### src/rtl/xc_malu_mp_pkg.sv
// Shared definitions for the multi-precision MALU sequencer: op codes,
// FSM state encoding and small decode helpers.
package xc_malu_mp_pkg;

    localparam logic [1:0] OP_MADD = 2'b00;
    localparam logic [1:0] OP_MSUB = 2'b01;
    localparam logic [1:0] OP_MMAC = 2'b10;
    localparam logic [1:0] OP_RSVD = 2'b11;

    localparam int STATE_W = 3;

    typedef enum logic [STATE_W-1:0] {
        ST_IDLE      = 3'd0,
        ST_WAIT_LIMB = 3'd1,
        ST_MUL       = 3'd2,
        ST_EMIT      = 3'd3,
        ST_EMIT_HI   = 3'd4
    } state_e;

    // The reserved encoding is folded onto MADD at request time so the
    // datapath only ever sees three ops.
    function automatic logic [1:0] canon_op(input logic [1:0] op);
        return (op == OP_RSVD) ? OP_MADD : op;
    endfunction

endpackage

### src/rtl/xc_malu_mp_mul.sv
// Bit-serial XLEN x XLEN shift-add multiplier with a preloaded addend.
// One multiplier bit per cycle, LSB first; done marks the final step.
module xc_malu_mp_mul
    import xc_malu_mp_pkg::*;
#(
    parameter int XLEN  = 32,
    parameter int CNT_W = $clog2(XLEN) + 1
) (
    input  logic              clk,
    input  logic              srst,
    input  logic              start,
    input  logic [XLEN-1:0]   a,
    input  logic [XLEN-1:0]   s,
    input  logic [2*XLEN-1:0] addend,
    output logic              done,
    output logic [2*XLEN-1:0] product
);

    localparam logic [CNT_W-1:0] LAST_CNT = CNT_W'(XLEN - 1);

    logic [2*XLEN-1:0] acc_q, acc_d;
    logic [2*XLEN-1:0] a_sh_q, a_sh_d;
    logic [XLEN-1:0]   s_q, s_d;
    logic [CNT_W-1:0]  count_q, count_d;
    logic              run_q, run_d;

    // Shifting a and s instead of indexing by count keeps the adder input
    // free of a barrel shifter.
    always_comb begin
        acc_d   = acc_q;
        a_sh_d  = a_sh_q;
        s_d     = s_q;
        count_d = count_q;
        run_d   = run_q;
        if (start) begin
            acc_d   = addend;
            a_sh_d  = {{XLEN{1'b0}}, a};
            s_d     = s;
            count_d = '0;
            run_d   = 1'b1;
        end else if (run_q) begin
            if (s_q[0]) begin
                acc_d = acc_q + a_sh_q;
            end
            a_sh_d  = a_sh_q << 1;
            s_d     = s_q >> 1;
            count_d = count_q + CNT_W'(1);
            if (count_q == LAST_CNT) begin
                run_d = 1'b0;
            end
        end
    end

    always_ff @(posedge clk) begin
        if (srst) begin
            acc_q   <= '0;
            a_sh_q  <= '0;
            s_q     <= '0;
            count_q <= '0;
            run_q   <= 1'b0;
        end else begin
            acc_q   <= acc_d;
            a_sh_q  <= a_sh_d;
            s_q     <= s_d;
            count_q <= count_d;
            run_q   <= run_d;
        end
    end

    assign done    = run_q && (count_q == LAST_CNT);
    assign product = acc_d;

endmodule

### src/rtl/xc_malu_mp.sv
// Multi-precision add / subtract / multiply-accumulate sequencer. Limbs
// stream in LS-first; carry, borrow or high word is chained internally.
module xc_malu_mp
    import xc_malu_mp_pkg::*;
#(
    parameter int XLEN  = 32,
    parameter int CNT_W = $clog2(XLEN) + 1
) (
    input  logic            g_clk,
    input  logic            g_reset,
    input  logic            req_valid,
    output logic            req_ready,
    input  logic [1:0]      req_op,
    input  logic            req_cin,
    input  logic [XLEN-1:0] req_scalar,
    input  logic            in_valid,
    output logic            in_ready,
    input  logic [XLEN-1:0] in_a,
    input  logic [XLEN-1:0] in_b,
    input  logic [XLEN-1:0] in_c,
    input  logic            in_last,
    output logic            out_valid,
    input  logic            out_ready,
    output logic [XLEN-1:0] out_data,
    output logic            out_last,
    output logic            out_carry,
    output logic            busy
);

    state_e            state_q, state_d;
    logic [1:0]        op_q, op_d;
    logic [XLEN-1:0]   scalar_q, scalar_d;
    logic              cy_q, cy_d;
    logic [XLEN-1:0]   hi_q, hi_d;
    logic [XLEN-1:0]   r_q, r_d;
    logic              last_q, last_d;

    logic [XLEN:0]     sum;
    logic [XLEN:0]     diff;
    logic [2*XLEN-1:0] mul_addend;
    logic              mul_start;
    logic              mul_done;
    logic [2*XLEN-1:0] mul_product;

    assign sum  = {1'b0, in_a} + {1'b0, in_b} + {{XLEN{1'b0}}, cy_q};
    // The top bit of the widened difference is the outgoing borrow.
    assign diff = {1'b0, in_a} - {1'b0, in_b} - {{XLEN{1'b0}}, cy_q};
    assign mul_addend = {{(XLEN-1){1'b0}}, ({1'b0, in_c} + {1'b0, hi_q})};

    xc_malu_mp_mul #(
        .XLEN  (XLEN),
        .CNT_W (CNT_W)
    ) u_mul (
        .clk     (g_clk),
        .srst    (g_reset),
        .start   (mul_start),
        .a       (in_a),
        .s       (scalar_q),
        .addend  (mul_addend),
        .done    (mul_done),
        .product (mul_product)
    );

    always_comb begin
        state_d   = state_q;
        op_d      = op_q;
        scalar_d  = scalar_q;
        cy_d      = cy_q;
        hi_d      = hi_q;
        r_d       = r_q;
        last_d    = last_q;
        mul_start = 1'b0;
        case (state_q)
            ST_IDLE: begin
                if (req_valid) begin
                    op_d     = canon_op(req_op);
                    scalar_d = req_scalar;
                    cy_d     = (canon_op(req_op) == OP_MMAC) ? 1'b0 : req_cin;
                    hi_d     = '0;
                    state_d  = ST_WAIT_LIMB;
                end
            end
            ST_WAIT_LIMB: begin
                if (in_valid) begin
                    last_d = in_last;
                    case (op_q)
                        OP_MSUB: begin
                            r_d     = diff[XLEN-1:0];
                            cy_d    = diff[XLEN];
                            state_d = ST_EMIT;
                        end
                        OP_MMAC: begin
                            mul_start = 1'b1;
                            state_d   = ST_MUL;
                        end
                        default: begin
                            r_d     = sum[XLEN-1:0];
                            cy_d    = sum[XLEN];
                            state_d = ST_EMIT;
                        end
                    endcase
                end
            end
            ST_MUL: begin
                if (mul_done) begin
                    r_d     = mul_product[XLEN-1:0];
                    hi_d    = mul_product[2*XLEN-1:XLEN];
                    state_d = ST_EMIT;
                end
            end
            ST_EMIT: begin
                if (out_ready) begin
                    if (!last_q) begin
                        state_d = ST_WAIT_LIMB;
                    end else if (op_q == OP_MMAC) begin
                        state_d = ST_EMIT_HI;
                    end else begin
                        state_d = ST_IDLE;
                    end
                end
            end
            ST_EMIT_HI: begin
                if (out_ready) begin
                    state_d = ST_IDLE;
                end
            end
            default: state_d = ST_IDLE;
        endcase
    end

    always_ff @(posedge g_clk) begin
        if (g_reset) begin
            state_q  <= ST_IDLE;
            op_q     <= OP_MADD;
            scalar_q <= '0;
            cy_q     <= 1'b0;
            hi_q     <= '0;
            r_q      <= '0;
            last_q   <= 1'b0;
        end else begin
            state_q  <= state_d;
            op_q     <= op_d;
            scalar_q <= scalar_d;
            cy_q     <= cy_d;
            hi_q     <= hi_d;
            r_q      <= r_d;
            last_q   <= last_d;
        end
    end

    always_comb begin
        req_ready = (state_q == ST_IDLE);
        in_ready  = (state_q == ST_WAIT_LIMB);
        out_valid = (state_q == ST_EMIT) || (state_q == ST_EMIT_HI);
        busy      = (state_q != ST_IDLE);
        out_data  = '0;
        out_last  = 1'b0;
        out_carry = 1'b0;
        if (state_q == ST_EMIT) begin
            out_data  = r_q;
            out_last  = last_q && (op_q != OP_MMAC);
            out_carry = last_q && (op_q != OP_MMAC) && cy_q;
        end else if (state_q == ST_EMIT_HI) begin
            out_data  = hi_q;
            out_last  = 1'b1;
        end
    end

endmodule

### config.mk
export PLATFORM = asap7
export DESIGN_NAME = xc_malu_mp
export DESIGN_NICKNAME = d
export VERILOG_FILES = /design/src/rtl/xc_malu_mp_pkg.sv /design/src/rtl/xc_malu_mp_mul.sv /design/src/rtl/xc_malu_mp.sv
export SDC_FILE = /design/constraint.sdc
export NUM_CORES = 1
export LEC_CHECK = 0
export BUFFER_PORTS_ARGS = -buffer_cell BUFx2_ASAP7_75t_R
export CAP_MARGIN = 30
export CORE_MARGIN = 1
export CORE_UTILIZATION = 65
export CORNER = BC
export CTS_BUF_LIST = BUFx8_ASAP7_75t_R
export DETAILED_ROUTE_END_ITERATION = 10
export GPL_TIMING_DRIVEN = 0
export PLACE_DENSITY_LB_ADDON = 0.2
export SYNTH_ARGS = -nofsm -noshare
export SYNTH_HDL_FRONTEND = slang
export SYNTH_SLANG_ARGS = --single-unit
### constraint.sdc
# times in ps, capacitances in fF
create_clock -name g_clk -period 580 [get_ports g_clk]
set_input_delay 0 -clock g_clk [delete_from_list [all_inputs] [get_ports g_clk]]
set_output_delay 0 -clock g_clk [all_outputs]
set_load 1 [all_outputs]
==> impl_table.tex <==
\begin{tabular}{lr}
\hline
Metric & Value \\
\hline
\multicolumn{2}{l}{\textbf{Logic synthesis}} \\
Share of flip-flops with an asynchronous set or reset after synthesis & 0 \\
Sequential fraction of the synthesis area & 0.206 \\
FF+latch count, synth & 270 \\
Largest family of logic cells by synthesized area & compound AO/OA/AOI/OAI gates \\
Simple logic cell fraction of the synthesized area & 0.254 \\
Yosys warns & 1 \\
Most area-consuming cells after synthesis & DFFHQNx1 (21\%), XNOR2x2 (8.3\%), AND2x2 (7.2\%) \\
Post-Synthesis Cells & approximately 3.2k \\
Share of the synthesized area in the top cell type & 0.206 \\
Compound-cell area share of the yosys netlist & 0.299 \\
Most common cell in the synthesized netlist & AND2x2 \\
Area share of xor/xnor cells in the synthesized design & 0.129 \\
Net count of the mapped netlist & 3346 \\
Post-synthesis instance area & 383 um\^{}2 \\
Post-synthesis share of cell area spent on full adders, half adders and majority gates & 0.0399 \\
Cell accounting for the most synthesized area & DFFHQNx1 \\
Count of unique library cells instantiated by Yosys & 52 \\
Most used DFF post-synth & DFFHQNx1 \\
Synthesized area per cell & 0.120 um\^{}2 \\
Most frequent cells after synthesis & AND2x2 (313), DFFHQNx1 (270), AO21x1 (267) \\
\multicolumn{2}{l}{\textbf{Clock network}} \\
Number of buffers created by CTS & 35 \\
Deepest level of the CTS H-tree & 2 \\
Later-pin clock latency in the skew report & $\sim$69 ps \\
Total number of clock tree sinks & between 200 and 300 \\
CTS tree & built \\
Clock root buffer & BUFx8 \\
CTS clock-pin slew for the worst setup and hold paths & roughly 12 ps \\
Setup bufs post-CTS & 0 \\
Clock buffer depth & 3 \\
\multicolumn{2}{l}{\textbf{Drt}} \\
Number of vias in the routed layout & roughly 34k \\
DRC violation total after the first TritonRoute iteration & 760 \\
Drt total wl & between 10000 and 15000 um \\
DRC violations left & 0 \\
First-pass DRT Iterations & 7 \\
Average vias per placed instance & $\sim$8.7 \\
DRT antenna net count & 0 \\
Avg WL per Cell & approximately 2.9 um \\
\multicolumn{2}{l}{\textbf{STA}} \\
Peak Freq & about 2400 MHz \\
Relative slew slack & 0.738 \\
Final worst setup slack & around 170 ps \\
Final setup TNS & 0 ps \\
Final worst-path cycle share & 0.707 \\
Measured slew at the worst slew-check pin & about 84 ps \\
RSZ-0062 raised after global routing & false \\
Count of final max-slew check failures & 0 \\
Final setup violation count & 0 \\
Min Tclk post-route & around 410 ps \\
Final worst clock skew & around 7 ps \\
Final Hold Viols & 0 \\
Hold slack & between 1.5 and 2 ps \\
\multicolumn{2}{l}{\textbf{Layout}} \\
Utilization after layout & 0.738 \\
Antenna Diode Count & 0 \\
Share of post-route cells with drive strength above 1 & 0.529 \\
Register area & 78.7 um\^{}2 \\
Fill cell count & approximately 2.9k \\
Nets@finish & roughly 3.8k \\
Area delta synth->final & 12.1\% \\
Area used by multi-input combinational logic & around 280 um\^{}2 \\
\multicolumn{2}{l}{\textbf{Floorplanning}} \\
FP Rows & 89 \\
Die Area & roughly 690 um\^{}2 \\
Boundary pin count & approximately 180 \\
Initial Util & 0.658 \\
Core Area & about 580 um\^{}2 \\
Die outline width & 26.3 um \\
Vert. Die Dim & around 26 um \\
\multicolumn{2}{l}{\textbf{Pwr}} \\
Static leakage power & roughly 310 nW \\
Maximum VDD drop & $\sim$2.6 mV \\
PD cells & roughly 6000 nW/um\^{}2 \\
Total design power & $\sim$2.7 mW \\
\multicolumn{2}{l}{\textbf{Critical path}} \\
Data arrival, critical path & 473 ps \\
Max FO, Critical Path & 5 \\
Kind of end point of the critical path & flip-flop \\
Required time worst endpoint & between 600 and 700 ps \\
Max stage delay on crit path & between 40 and 50 ps \\
Crit start category & flip-flop \\
Master of the slowest instance on the critical path & DFFHQNx1 \\
Critical Path, Cell by Cell & INVx1 > FAx1 > FAx1 > MAJx2 > AO222x2 > AND5x1 > OA31x2 > OR4x1 > AND5x1 > OR3x1 > OA211x2 > OR3x1 > AO32x1 > BUFx2 \\
Worst setup path class & reg2reg \\
\multicolumn{2}{l}{\textbf{Placed design}} \\
Place WS & roughly 190 ps \\
Detailed Place HPWL & 8710 um \\
RePlAce Congestion & about 0.74 \\
Port-buffer cells & roughly 140 \\
\multicolumn{2}{l}{\textbf{Outcome}} \\
Outcome & completed \\
\multicolumn{2}{l}{\textbf{Min path}} \\
Worst min-delay path class & in2reg \\
\multicolumn{2}{l}{\textbf{Job}} \\
Number of violations of the max-capacitance limit & 0 \\
\multicolumn{2}{l}{\textbf{GRT}} \\
Via count of the first global-routing pass & 29.9k \\
Total grt overflow & 0 \\
Global-route wire length before repair & 16700 um \\
All-layer global routing usage & 0.191 \\
Pin count of the biggest net entering global routing & 13 \\
\hline
\end{tabular}
## per-stage QoR
stage,cells,area [um^2]
detailed placement,3524,398
floorplan,3203,383
global placement,3524,398
global route,3888,429
finish,3888,429
CTS,3888,429
## state kept, by name, summed over array words and instances, names as in the netlist
register / flops
last_q: 1
u_mul.acc_q: 64
op_q: 2
u_mul.a_sh_q: 64
cy_q: 1
r_q: 32
u_mul.s_q: 32
hi_q: 32
state_q: 3
scalar_q: 32
u_mul.count_q: 6
u_mul.run_q: 1
## critical path, delay by kind of cell, from the launching register on
| kind | cells | cell delay, ps |
|---|---|---|
| buffers and inverters | 2 | 34 |
| AO/OA/AOI/OAI | 4 | 102 |
| AND/OR/NAND/NOR | 5 | 129 |
| flip-flops | 1 | 44 |
| adder cells (fa/ha/maj) | 3 | 92 |
## repair_timing
item                                    CTS  global route
gates resized for setup                   0             0
endpoints found under the hold margin   110             0
hold buffers                            303             0
endpoints found under the setup margin    0             0
## metal layers
metal	wire length [um]	part of all wire	up-vias	global-route usage
M2	3450	0.30	18000	0.406
M7	9	0.00079	-	0.00145
M4	1760	0.15	443	0.0584
M5	585	0.051	16	0.0614
M3	5640	0.49	3110	0.401
M1	-	-	12100	-
M6	14	0.0012	2	0.0000898
## cell usage in the layout, fill, tap and decap left out, types with 21 or more instances in the layout
| master | n |
|---|---|
| XOR2x2 | 102 |
| DFFHQNx1 | 270 |
| OAI21x1 | 64 |
| MAJx2 | 107 |
| AND3x1 | 73 |
| XNOR2x2 | 197 |
| INVx1 | 247 |
| BUFx8 | 46 |
| AND4x1 | 58 |
| OR4x1 | 21 |
| AO32x1 | 40 |
| AND2x2 | 313 |
| NOR2x1 | 128 |
| AO21x1 | 267 |
| BUFx2 | 643 |
| AOI21x1 | 55 |
| OR2x2 | 79 |
| OAI22x1 | 36 |
| OA211x2 | 214 |
| AOI211x1 | 29 |
| OR3x1 | 91 |
| OA21x2 | 164 |
| AO221x1 | 28 |
| NAND2x1 | 258 |
## final cells by class
type                    count  share of cell area
multi-input cells        2474               0.644
flip-flops and latches    270               0.183
repair buffers            446              0.0757
plain buffers             220              0.0402
inverters                 239              0.0244
clock buffers              42              0.0171
well taps                 178              0.0121
clock inverters            19             0.00336
## kinds of logic after synthesis
kind of cell / Yosys count
DFF: 270
xor gates and xnor gates: 308
adders and majority gates: 113
AOI/OAI and AO/OA: 985
buffers and inverters: 459
and+or+nand+nor: 1068
## report_power, final
| group | leakage [nW] | total [mW] | internal [mW] | switching [mW] |
|---|---|---|---|---|
| logic | 261 | 1.09 | 0.542 | 0.547 |
| registers | 44.3 | 0.929 | 0.850 | 0.0792 |
| clock network | 7.14 | 0.633 | 0.339 | 0.294 |
| total | 312 | 2.65 | 1.73 | 0.920 |
## final timing paths
kind / from / endpoint / slack, ps / cells after the start
setup reg to reg: cy_q / cy_q / 170 / 14
hold / removal: in_a[10] / u_mul.a_sh_q[10] / 2 / 5
setup / recovery: cy_q / cy_q / 170 / 14
hold reg to reg: r_q[1] / r_q[1] / 43 / 1
(Power assumes the default switching activity.)
